**src/rtl/strip_placement_ctrl_pkg.sv**
```systemverilog
// Shared parameters and FSM encoding for the strip placement controller.
package strip_placement_ctrl_pkg;

  localparam int unsigned NumStrips = 8;
  localparam int unsigned StripCap  = 128;
  localparam int unsigned OccW      = 8;
  localparam int unsigned WidW      = 5;
  localparam int unsigned SidxW     = $clog2(NumStrips);

  typedef enum logic [1:0] {
    StIdle  = 2'd0,
    StScan  = 2'd1,
    StCheck = 2'd2,
    StResp  = 2'd3
  } state_e;

endpackage

```
**src/rtl/strip_placement_ctrl_strike_det.sv**
```systemverilog
// Add/compare for the placement check: sum of occupancy and width, strike if over capacity.
module strip_placement_ctrl_strike_det
  import strip_placement_ctrl_pkg::*;
(
  input  logic [OccW-1:0] occ_i,
  input  logic [WidW-1:0] width_i,
  output logic [OccW-1:0] sum_o,
  output logic            strike_o
);

  logic [OccW:0] sum_full;

  // One extra bit so the sum never wraps; sum_o is only meaningful when no strike.
  always_comb begin
    sum_full = {1'b0, occ_i} + {{(OccW + 1 - WidW){1'b0}}, width_i};
    strike_o = sum_full > (OccW + 1)'(StripCap);
    sum_o    = sum_full[OccW-1:0];
  end

endmodule

```
**src/rtl/strip_placement_ctrl.sv**
```systemverilog
// Places blocks onto the least-occupied strip, committing occupancy unless the block would strike.
module strip_placement_ctrl
  import strip_placement_ctrl_pkg::*;
(
  input  logic             clk_i,
  input  logic             rst_i,
  input  logic             clear_all_i,
  input  logic             req_valid_i,
  output logic             req_ready_o,
  input  logic [WidW-1:0]  req_width_i,
  output logic             rsp_valid_o,
  input  logic             rsp_ready_i,
  output logic [SidxW-1:0] rsp_strip_o,
  output logic [OccW-1:0]  rsp_offset_o,
  output logic             rsp_strike_o,
  output logic             busy_o,
  output logic [15:0]      place_cnt_o,
  output logic [15:0]      strike_cnt_o
);

  localparam logic [SidxW-1:0] LastIdx = SidxW'(NumStrips - 1);

  state_e           state_q;
  logic [SidxW-1:0] idx_q, best_q;
  logic [OccW-1:0]  best_occ_q;
  logic [WidW-1:0]  width_q;
  logic [OccW-1:0]  occ_q [NumStrips];
  logic             rsp_valid_q, rsp_strike_q;
  logic [SidxW-1:0] rsp_strip_q;
  logic [OccW-1:0]  rsp_offset_q;
  logic [15:0]      place_cnt_q, strike_cnt_q;

  logic [OccW-1:0]  sum;
  logic             strike;

  strip_placement_ctrl_strike_det u_strike_det (
    .occ_i    (best_occ_q),
    .width_i  (width_q),
    .sum_o    (sum),
    .strike_o (strike)
  );

  always_ff @(posedge clk_i or posedge rst_i) begin
    if (rst_i) begin
      state_q      <= StIdle;
      idx_q        <= '0;
      best_q       <= '0;
      best_occ_q   <= '0;
      width_q      <= '0;
      rsp_valid_q  <= 1'b0;
      rsp_strike_q <= 1'b0;
      rsp_strip_q  <= '0;
      rsp_offset_q <= '0;
      place_cnt_q  <= '0;
      strike_cnt_q <= '0;
      for (int i = 0; i < NumStrips; i++) occ_q[i] <= '0;
    end else if (clear_all_i) begin
      // Drops any in-flight request, including a commit due this cycle.
      state_q     <= StIdle;
      rsp_valid_q <= 1'b0;
      for (int i = 0; i < NumStrips; i++) occ_q[i] <= '0;
    end else begin
      unique case (state_q)
        StIdle: begin
          if (req_valid_i) begin
            width_q    <= req_width_i;
            idx_q      <= '0;
            best_q     <= '0;
            best_occ_q <= occ_q[0];
            state_q    <= StScan;
          end
        end
        StScan: begin
          // Strictly-less keeps the lowest index on ties.
          if (occ_q[idx_q] < best_occ_q) begin
            best_q     <= idx_q;
            best_occ_q <= occ_q[idx_q];
          end
          if (idx_q == LastIdx) state_q <= StCheck;
          else                  idx_q   <= idx_q + SidxW'(1);
        end
        StCheck: begin
          if (!strike) begin
            occ_q[best_q] <= sum;
            if (place_cnt_q != 16'hFFFF) place_cnt_q <= place_cnt_q + 16'd1;
          end else if (strike_cnt_q != 16'hFFFF) begin
            strike_cnt_q <= strike_cnt_q + 16'd1;
          end
          rsp_strip_q  <= best_q;
          rsp_offset_q <= best_occ_q;
          rsp_strike_q <= strike;
          rsp_valid_q  <= 1'b1;
          state_q      <= StResp;
        end
        StResp: begin
          if (rsp_ready_i) begin
            rsp_valid_q <= 1'b0;
            state_q     <= StIdle;
          end
        end
        default: state_q <= StIdle;
      endcase
    end
  end

  assign req_ready_o  = (state_q == StIdle) && !clear_all_i;
  assign busy_o       = (state_q != StIdle);
  assign rsp_valid_o  = rsp_valid_q;
  assign rsp_strip_o  = rsp_strip_q;
  assign rsp_offset_o = rsp_offset_q;
  assign rsp_strike_o = rsp_strike_q;
  assign place_cnt_o  = place_cnt_q;
  assign strike_cnt_o = strike_cnt_q;

endmodule
```
**config.mk**
```make
export PLATFORM = ihp-sg13g2
export DESIGN_NAME = strip_placement_ctrl
export DESIGN_NICKNAME = d
export VERILOG_FILES = /design/src/rtl/strip_placement_ctrl_pkg.sv /design/src/rtl/strip_placement_ctrl_strike_det.sv /design/src/rtl/strip_placement_ctrl.sv
export SDC_FILE = /design/constraint.sdc
export NUM_CORES = 1
export LEC_CHECK = 0
export BUFFER_PORTS_ARGS = -buffer_cell sg13g2_buf_1
export CORE_MARGIN = 25
export CORE_UTILIZATION = 50
export CTS_BUF_LIST = sg13g2_buf_4 sg13g2_buf_8
export DETAILED_ROUTE_END_ITERATION = 12
export GPL_ROUTABILITY_DRIVEN = 1
export GPL_TIMING_DRIVEN = 0
export PLACE_DENSITY = 0.79
export SLEW_MARGIN = 20
export SYNTH_ARGS = -nofsm -noshare
export SYNTH_HDL_FRONTEND = slang
export SYNTH_SLANG_ARGS = --single-unit
```
**constraint.sdc**
```tcl
create_clock -name clk_i -period 3.4 [get_ports clk_i]
set_input_delay 0.34 -clock clk_i [delete_from_list [all_inputs] [get_ports clk_i]]
set_output_delay 0.34 -clock clk_i [all_outputs]
set_load 0.005 [all_outputs]
```
==> impl_metrics.py, run 1 <==
metrics = {
    "clocking": {
        "clock_path_buffers": 3,
        "clock_latency_ns": 0.30,
        "clock_sinks": 130,
        "numCtsBuffers": 49,
        "cts_tree": "built",
        "clk_pin_slew_ns": 0.02,
        "ctsHoldBuffers": 0,
        "cts_root_buffer": "buf_8",
        "postCtsSetupBuffers": 0,
        "htree_levels": 5,
        "ctsResizeCount": 0,
    },
    "synthesis": {
        "ys_seq_area_share_pct": 50.50,
        "syn_inst": 665,
        "ys_ff_latch": 130,
        "yosys_warnings": 1,
        "synth_fp_nets": 675,
        "synth-main-ff-cell": "dfrbpq_1",
        "synthesis.area_um2": 12610,
        "yosysUniqueCellTypes": 36,
        "avgSynthCellArea_um2": 18.97,
    },
    "flow_run": {
        "cap_violations": 0,
    },
    "drt": {
        "avgViaCountPerCell": 6.973,
        "routed_wl_um": 26310,
        "drt-initial-drc-count": 392,
        "wl_metal4_um": 1294,
        "wl_metal3_um": 12010,
        "wl_metal2_um": 12980,
        "firstDrtPassIters": 4,
        "wire_per_inst_um": 32.17,
        "ant_nets": 0,
        "vias": 5704,
        "drc": 0,
    },
    "critical_path": {
        "arrival_ns": 2.70,
        "slowest_stage": "buf_1",
        "crit_family": "buffers and inverters",
        "startpoint_type": "register",
        "max_stage_delay_ns": 0.32,
        "r2r_slack_ns": 0.89,
        "cpMostUsedCell": "buf_2",
        "worstPathCellList": "buf_2, buf_1, buf_2, buf_1, mux4_1, and2_1, a21oi_1, a21oi_1, o21ai_1, nand4_1, nand2_1, buf_2, mux2_1",
        "crit_fanout": 8,
        "required_ns": 3.59,
        "reg2regPathDepth": 13,
        "r2r_end": "best_occ_q[3]",
        "cp-end-kind": "register",
        "crit_buf_inv": 5,
        "path_class": "reg -> reg",
        "worstReg2RegStart": "idx_q[2]",
    },
    "timing": {
        "drv_slew": 0,
        "tightest_slew_ns": 0.4508,
        "fmax_mhz": 397.7,
        "drv_fanout": 1,
        "rsz0062_at_grt": "no",
        "finalSetupTns_ns": 0,
        "setup_viol": 0,
        "relSlewSlack_pct": 82.02,
        "layout_worst_path_cycle_share_pct": 73.96,
        "min_period_ns": 2.515,
        "hold_viol": 0,
        "hold_ws_ns": 0.2306,
        "finClkSkew_ns": 0.006702,
    },
    "die": {
        "core_area_um2": 24470,
        "dieArea_um2": 43610,
        "die_x_um": 208.8,
        "ios": 57,
        "num_rows": 41,
        "tapcell.inserted": 0,
        "start_util_pct": 51.53,
        "die_y_um": 208.8,
    },
    "cells_and_area": {
        "syn2layout_area_growth_pct": 15.12,
        "drive_gt1_share_pct": 10.02,
        "final_util_pct": 59.32,
        "mostFrequentLayoutCell": "buf_1",
        "antennaDiodeCount": 0,
        "instances_no_fill": 818,
        "final_cell_mix": "131 x buf_1, 130 x dfrbpq_1, 70 x a21o_1",
        "nets": 828,
    },
    "min_path": {
        "worstHoldStart": "req_width_i[0]",
        "hold_depth": 2,
        "hold_path_end": "width_q[0]",
        "min_path_type": "in -> reg",
    },
    "placement": {
        "gp_congestion": 0.5328,
        "placed_cells": 767,
        "dp_hpwl_um": 19980,
        "portBuffers": 55,
    },
    "outcome": {
        "status": "finished, violations left",
        "violations": "fanout limit",
    },
    "pwr": {
        "p_leak_nw": 718.6,
        "vdd_drop_max_uv": 5136,
        "p_per_area_nw_per_um2": 276.9,
        "totalPowerFinal_mw": 4.020,
    },
    "global_route": {
        "grt_pass1_wl_um": 40980,
        "metal3_usage_pct": 12.83,
        "antenna_found_initial": 0,
        "grt_max_degree": 17,
        "use_metal2_pct": 19.75,
        "first_global_vias": 5740,
        "track_usage_pct": 8.028,
        "grtUsagemetal4_pct": 0.2761,
        "grt.busiest_layer": "Metal2",
        "grt_overflow_total": 0,
    },
}
## power by group
| part | switching, mW | internal [mW] |
|---|---|---|
| Clock | 0.509 | 1.05 |
| Sequential | 0.0154 | 2.10 |
| Combinational | 0.172 | 0.167 |
## registers in the layout (all words and copies together), names as in the netlist
| register | flops |
|---|---|
| occ_q | 64 |
| rsp_valid_o | 1 |
| rsp_offset_o | 8 |
| idx_q | 3 |
| best_occ_q | 8 |
| strike_cnt_o | 16 |
| rsp_strip_o | 3 |
| state_q | 2 |
| best_q | 3 |
| rsp_strike_o | 1 |
| place_cnt_o | 16 |
| width_q | 5 |
## synthesized netlist by cell type (12+ instances only)
cell | number | area share [%]
dfrbpq_1 | 130 | 50
a21o_1 | 70 | 7.0
nor2_1 | 42 | 2.4
nand2_1 | 36 | 2.1
mux2_1 | 34 | 4.9
and3_1 | 33 | 3.3
o21ai_1 | 30 | 2.2
buf_1 | 29 | 1.7
inv_1 | 28 | 1.2
and2_1 | 26 | 1.9
nand3_1 | 25 | 1.8
nor2b_1 | 18 | 1.3
xnor2_1 | 17 | 2.0
mux4_1 | 16 | 4.8
nor3_1 | 15 | 1.1
xor2_1 | 13 | 1.5
a21oi_1 | 12 | 0.86
## metrics by stage
stage | instance area, um2 | worst slack (ns)
6_report | 14520 | 0.8854
2_1_floorplan | 12610 | 0.6298
3_5_place_dp | 13350 | 0.9094
3_3_place_gp | 13010 | -0.1644
5_1_grt | 14520 | 0.6677
4_1_cts | 14520 | 0.8814
## per-layer routing
metal	up-vias	part of all wire, %
Metal1	2772	-
Metal2	2713	49
Metal3	217	46
Metal4	2	4.9
Metal5	-	0.087
## logic make-up after synthesis
kind of cell / count (synthesis) / synth area share (%)
compound gates: 133 / 12.28
simple gates: 243 / 18.20
xor+xnor: 30 / 3.453
flops: 130 / 50.50
buf+inv: 79 / 5.841
mux: 50 / 9.725
## layout make-up
| type | count | area (um2) |
|---|---|---|
| Buffer | 50 | 577.0 |
| Clock buffer | 49 | 1156 |
| Clock inverter | 2 | 10.89 |
| Fill cell | 1232 | 9956 |
| Inverter | 29 | 159.7 |
| Multi-Input combinational cell | 456 | 5507 |
| Sequential cell | 130 | 6369 |
| Timing Repair Buffer | 102 | 740.3 |
## how the worst max path moves through the flow
stage,startpoint,to,slack (ns),cells past startpoint
4_1_cts,idx_q[2],best_occ_q[0],0.88,13
3_5_place_dp,idx_q[2],best_occ_q[0],0.91,13
3_3_place_gp,rst_i,rsp_strip_o[0],-0.16,2
6_report,idx_q[2],best_occ_q[3],0.89,13
2_1_floorplan,rst_i,best_occ_q[0],0.63,1
5_1_grt,idx_q[2],best_occ_q[1],0.67,13
(Power assumes the default switching activity.)
==> run 2, diff against run 1 <==
- clock period: 3.4 -> 2.55 ns (I/O delays scaled with it)
==> impl_metrics.py, run 2 (same netlist as run 1, synthesis figures left out) <==
metrics = {
    "placement": {
        "dp_hpwl_um": 20100,
        "placed_cells": 766,
        "portBuffers": 55,
        "gp_congestion": 0.5281,
    },
    "die": {
        "die_y_um": 208.8,
        "num_rows": 41,
        "tapcell.inserted": 0,
        "start_util_pct": 51.53,
        "die_x_um": 208.8,
        "ios": 57,
        "core_area_um2": 24470,
        "dieArea_um2": 43610,
    },
    "global_route": {
        "first_global_vias": 5880,
        "antenna_found_initial": 0,
        "track_usage_pct": 8.096,
        "grt_overflow_total": 0,
        "grt_pass1_wl_um": 41180,
        "grt_max_degree": 17,
    },
    "flow_run": {
        "cap_violations": 0,
    },
    "critical_path": {
        "arrival_ns": 2.52,
        "slowest_stage": "a221oi_1",
        "worstReg2RegStart": "best_occ_q[1]",
        "cp_num_cells": 14,
        "cp-end-kind": "register",
        "startpoint_type": "register",
        "required_ns": 2.73,
        "worstPathCellList": "buf_8, a22oi_1, o21ai_1, and3_2, a221oi_1, buf_4, buf_1, nand2_2, a221oi_1, buf_8, buf_16, buf_1, nand4_1, mux2_1",
        "r2r_slack_ns": 0.21,
        "crit_family": "buffers and inverters",
        "crit_buf_inv": 6,
        "max_stage_delay_ns": 0.24,
        "path_class": "reg -> reg",
        "crit_fanout": 8,
        "reg2regPathDepth": 14,
        "r2r_end": "place_cnt_o[12]",
    },
    "drt": {
        "avgViaCountPerCell": 6.984,
        "firstDrtPassIters": 4,
        "ant_nets": 0,
        "drc": 0,
        "routed_wl_um": 26660,
        "wire_per_inst_um": 32.59,
        "drt-initial-drc-count": 391,
        "vias": 5713,
    },
    "timing": {
        "fmax_mhz": 427.8,
        "min_period_ns": 2.337,
        "hold_viol": 0,
        "relSlewSlack_pct": 81.96,
        "tightest_slew_ns": 0.4523,
        "drv_fanout": 1,
        "drv_slew": 0,
        "rsz0062_at_grt": "no",
        "setup_viol": 0,
        "layout_worst_path_cycle_share_pct": 91.66,
        "finClkSkew_ns": 0.006838,
    },
    "clocking": {
        "numCtsBuffers": 49,
        "clock_latency_ns": 0.31,
        "cts_tree": "built",
        "clock_path_buffers": 3,
        "htree_levels": 5,
        "clock_sinks": 130,
        "clk_pin_slew_ns": 0.02,
        "cts_root_buffer": "buf_8",
    },
    "cells_and_area": {
        "drive_gt1_share_pct": 10.27,
        "instances_no_fill": 818,
        "final_cell_mix": "130 x buf_1, 130 x dfrbpq_1, 70 x a21o_1",
        "nets": 828,
        "antennaDiodeCount": 0,
        "largest-register": "occ_q",
        "largest_register_ffs": 64,
        "syn2layout_area_growth_pct": 15.15,
        "fill_cells": 1230,
    },
    "pwr": {
        "vdd_drop_max_uv": 6366,
        "p_leak_nw": 715.5,
        "p_per_area_nw_per_um2": 370.2,
        "totalPowerFinal_mw": 5.377,
    },
    "min_path": {
        "hold_depth": 2,
        "worstHoldStart": "req_width_i[0]",
        "min_path_type": "in -> reg",
        "hold_path_end": "width_q[0]",
    },
    "outcome": {
        "violations": "fanout limit",
        "status": "finished, violations left",
    },
}
-- run 2: cell count changes in the layout (fill, tap and decap cells not counted) --
cell   before  now
inv_1      30   29
inv_2       1    2
buf_2       6    7
buf_1     131  130
-- run 2: what timing repair did --
item,CTS,global route
gates resized for setup,1,0
endpoints found under the setup margin,4,8
hold buffers,0,0
endpoints found under the hold margin,0,0
setup buffers,0,1
pin swaps,0,1
-- run 2: how the worst max path moves through the flow --
stage,startpoint,to,slack (ns)
finish,best_occ_q[1],place_cnt_o[12],0.21
global route,best_occ_q[1],place_cnt_o[3],0.04
CTS,idx_q[2],best_occ_q[1],0.13
detailed placement,idx_q[2],best_occ_q[1],-0.007
global placement,rst_i,rsp_strip_o[0],0.49
floorplan,best_occ_q[1],place_cnt_o[12],0.85
-- run 2: per-stage QoR --
| step | hold WS [ns] | instance area (um2) | util, % | setup TNS, ns | worst slack (ns) |
|---|---|---|---|---|---|
| after floorplan | 0.2702 | 12610 | - | 0 | 0.8517 |
| after global placement | 0.2691 | 13010 | 53.17 | 0 | 0.4860 |
| after detailed placement | 0.2750 | 13350 | 54.53 | -0.006786 | -0.006786 |
| after CTS | 0.1252 | 14520 | 59.31 | 0 | 0.1315 |
| after global routing | 0.1144 | 14520 | 59.34 | 0 | 0.04320 |
| final | 0.1416 | 14520 | 59.34 | 0 | 0.2127 |
-- run 2: per-layer routing --
layer	track usage [%]	vias up	wire [um]
Metal4	0.5028	8	1529
Metal2	19.34	2708	12980
Metal1	-	2771	-
Metal5	0	-	64
Metal3	13.21	226	12080
-- run 2: power breakdown --
| group | internal (mW) | switching [mW] | total [mW] |
|---|---|---|---|
| Sequential | 2.80 | 0.0202 | 2.82 |
| Combinational | 0.223 | 0.232 | 0.455 |
| Clock | 1.40 | 0.693 | 2.10 |
-- run 2: final cells by class --
class	instances	area [um2]	share of cell area, %
flip-flops and latches	130	6369	43.85
repair buffers	102	742.1	5.110
clock buffers	49	1156	7.958
multi-input cells	456	5507	37.92
plain buffers	50	577.0	3.973
inverters	29	161.5	1.112
clock inverters	2	10.89	0.07496
==> run 3, diff against run 2 <==
- BUFFER_PORTS_ARGS: -buffer_cell sg13g2_buf_1 -> default
- DONT_BUFFER_PORTS: default -> 1
- GPL_TIMING_DRIVEN: 0 -> default
- PLACE_DENSITY: 0.79 -> default
- PLACE_DENSITY_LB_ADDON: default -> 0.2
==> impl_metrics.py, run 3 (same netlist as run 1, synthesis figures left out) <==
metrics = {
    "min_path": {
        "min_path_type": "in -> reg",
        "hold_depth": 1,
        "hold_path_end": "width_q[0]",
        "worstHoldStart": "req_width_i[0]",
    },
    "pwr": {
        "p_per_area_nw_per_um2": 388.1,
        "vdd_drop_max_uv": 4865,
        "p_int_mw": 4.412,
        "clkPwrFrac_pct": 39.1,
        "p_comb_share_pct": 7.2,
        "p_sw_share_pct": 16.95,
        "pwr-share-seq_pct": 53.8,
        "p_leak_nw": 754.7,
        "power.switching_mw": 0.9007,
    },
    "placement": {
        "dp_slack_ns": 0.3272,
        "dp_hpwl_um": 17930,
        "gp_congestion": 0.5216,
        "portBuffers": 0,
        "dpl_cell_area_um2": 12480,
    },
    "die": {
        "tapcell.inserted": 0,
        "core_area_um2": 24470,
        "dieArea_um2": 43610,
        "num_rows": 41,
        "die_x_um": 208.8,
        "ios": 57,
        "die_y_um": 208.8,
        "start_util_pct": 51.53,
    },
    "global_route": {
        "first_global_vias": 5298,
        "track_usage_pct": 7.301,
        "antenna_found_initial": 0,
        "grt_max_degree": 17,
        "grt_overflow_total": 0,
        "grt_pass1_wl_um": 37270,
    },
    "timing": {
        "relSlewSlack_pct": 80.79,
        "min_period_ns": 2.269,
        "drv_slew": 0,
        "drv_fanout": 1,
        "layout_setup_ws_ns": 0.2812,
        "finalSetupTns_ns": 0,
        "finClkSkew_ns": 0.009236,
        "tightest_slew_ns": 0.4817,
        "hold_viol": 0,
        "fmax_mhz": 440.8,
        "setup_viol": 0,
        "rsz0062_at_grt": "no",
        "layout_worst_path_cycle_share_pct": 88.97,
    },
    "critical_path": {
        "cp-end-kind": "register",
        "path_class": "reg -> reg",
        "required_ns": 2.73,
        "startpoint_type": "register",
        "crit_fanout": 8,
        "r2r_slack_ns": 0.28,
        "reg2regPathDepth": 11,
        "r2r_end": "place_cnt_o[3]",
        "worstReg2RegStart": "best_occ_q[1]",
        "arrival_ns": 2.45,
    },
    "clocking": {
        "cts_root_buffer": "buf_8",
        "numCtsBuffers": 49,
        "ctsResizeCount": 0,
        "cts_tree": "built",
        "clock_latency_ns": 0.30,
        "clk_pin_slew_ns": 0.02,
        "htree_levels": 5,
        "postCtsSetupBuffers": 0,
        "clock_sinks": 130,
        "clock_path_buffers": 3,
    },
    "cells_and_area": {
        "largest-register": "occ_q",
        "mostFrequentLayoutCell": "dfrbpq_1",
        "final_cell_area_um2": 13690,
        "nets": 736,
        "syn2layout_area_growth_pct": 8.574,
        "final_cell_mix": "130 x dfrbpq_1, 70 x a21o_1, 53 x buf_1",
        "final_util_pct": 55.95,
        "antennaDiodeCount": 0,
        "largest_register_ffs": 64,
        "drive_gt1_share_pct": 9.091,
    },
    "drt": {
        "routed_wl_um": 23880,
        "wl_metal4_um": 664,
        "wl_metal3_um": 10620,
        "wire_per_inst_um": 32.89,
        "drc": 0,
        "vias": 5158,
        "drt-initial-drc-count": 331,
        "firstDrtPassIters": 4,
        "ant_nets": 0,
        "wl_metal2_um": 12590,
        "avgViaCountPerCell": 7.105,
    },
    "outcome": {
        "status": "finished, violations left",
        "violations": "fanout limit",
    },
    "flow_run": {
        "cap_violations": 0,
    },
}
## run 3: cell types whose count changed in the layout (fill, tap and decap cells not counted), sizes merged
| cell | delta |
|---|---|
| buf | -95 |
| dlygate4sd3 | +3 |
## run 3: power groups by stage
| stage | sequential [mW] | combinational [mW] | clock (mW) |
|---|---|---|---|
| floorplan | 2.84 | 0.329 | 0 |
| global placement | 2.88 | 0.372 | 0 |
| detailed placement | 2.88 | 0.377 | 0 |
| CTS | 2.86 | 0.380 | 2.09 |
| global route | 2.86 | 0.406 | 2.19 |
| finish | 2.86 | 0.381 | 2.08 |
## run 3: worst max-delay path, cell delays in order (launching register included)
cell and delay (ns):
dfrbpq_1 0.23, a22oi_1 0.16, o21ai_1 0.16, and3_2 0.15
a221oi_1 0.28, nand2_2 0.09, a221oi_1 0.26, buf_4 0.20
buf_1 0.16, buf_1 0.20, nand4_1 0.15, xnor2_1 0.12
## run 3: area by class of cell
cell class / count / area (um2)
repair buffers: 60 / 489.9
multi-input cells: 456 / 5507
fillers: 1280 / 10780
inverters: 29 / 161.5
flip-flops and latches: 130 / 6369
clock buffers: 49 / 1156
clock inverters: 2 / 10.89
## run 3: per-stage QoR
stage	power, mW	cells	hold slack (ns)
after floorplan	3.172	665	0.2702
after global placement	3.249	672	0.2816
after detailed placement	3.256	672	0.2841
after CTS	5.333	724	0.0007216
after global routing	5.460	726	0.05553
final	5.314	726	0.08542
## run 3: worst max-delay path by stage
stage | from | end | cells after the start
4_1_cts | best_occ_q[1] | place_cnt_o[3] | 11
6_report | best_occ_q[1] | place_cnt_o[3] | 11
2_1_floorplan | best_occ_q[1] | place_cnt_o[12] | 12
3_5_place_dp | best_occ_q[1] | place_cnt_o[3] | 11
5_1_grt | best_occ_q[1] | place_cnt_o[3] | 11
3_3_place_gp | best_occ_q[4] | strike_cnt_o[13] | 11
## run 3: repair_timing
| item | in CTS | in global routing |
|---|---|---|
| endpoints found under the setup margin | 0 | 0 |
| endpoints found under the hold margin | 2 | 2 |
| hold buffers | 1 | 2 |
## run 3: per-layer routing
metal,share of wire (%),up-vias,GRT usage (%)
Metal5,0,-,0
Metal2,53,2458,18.51
Metal3,44,122,11.41
Metal4,2.8,0,0.03944
Metal1,-,2578,-
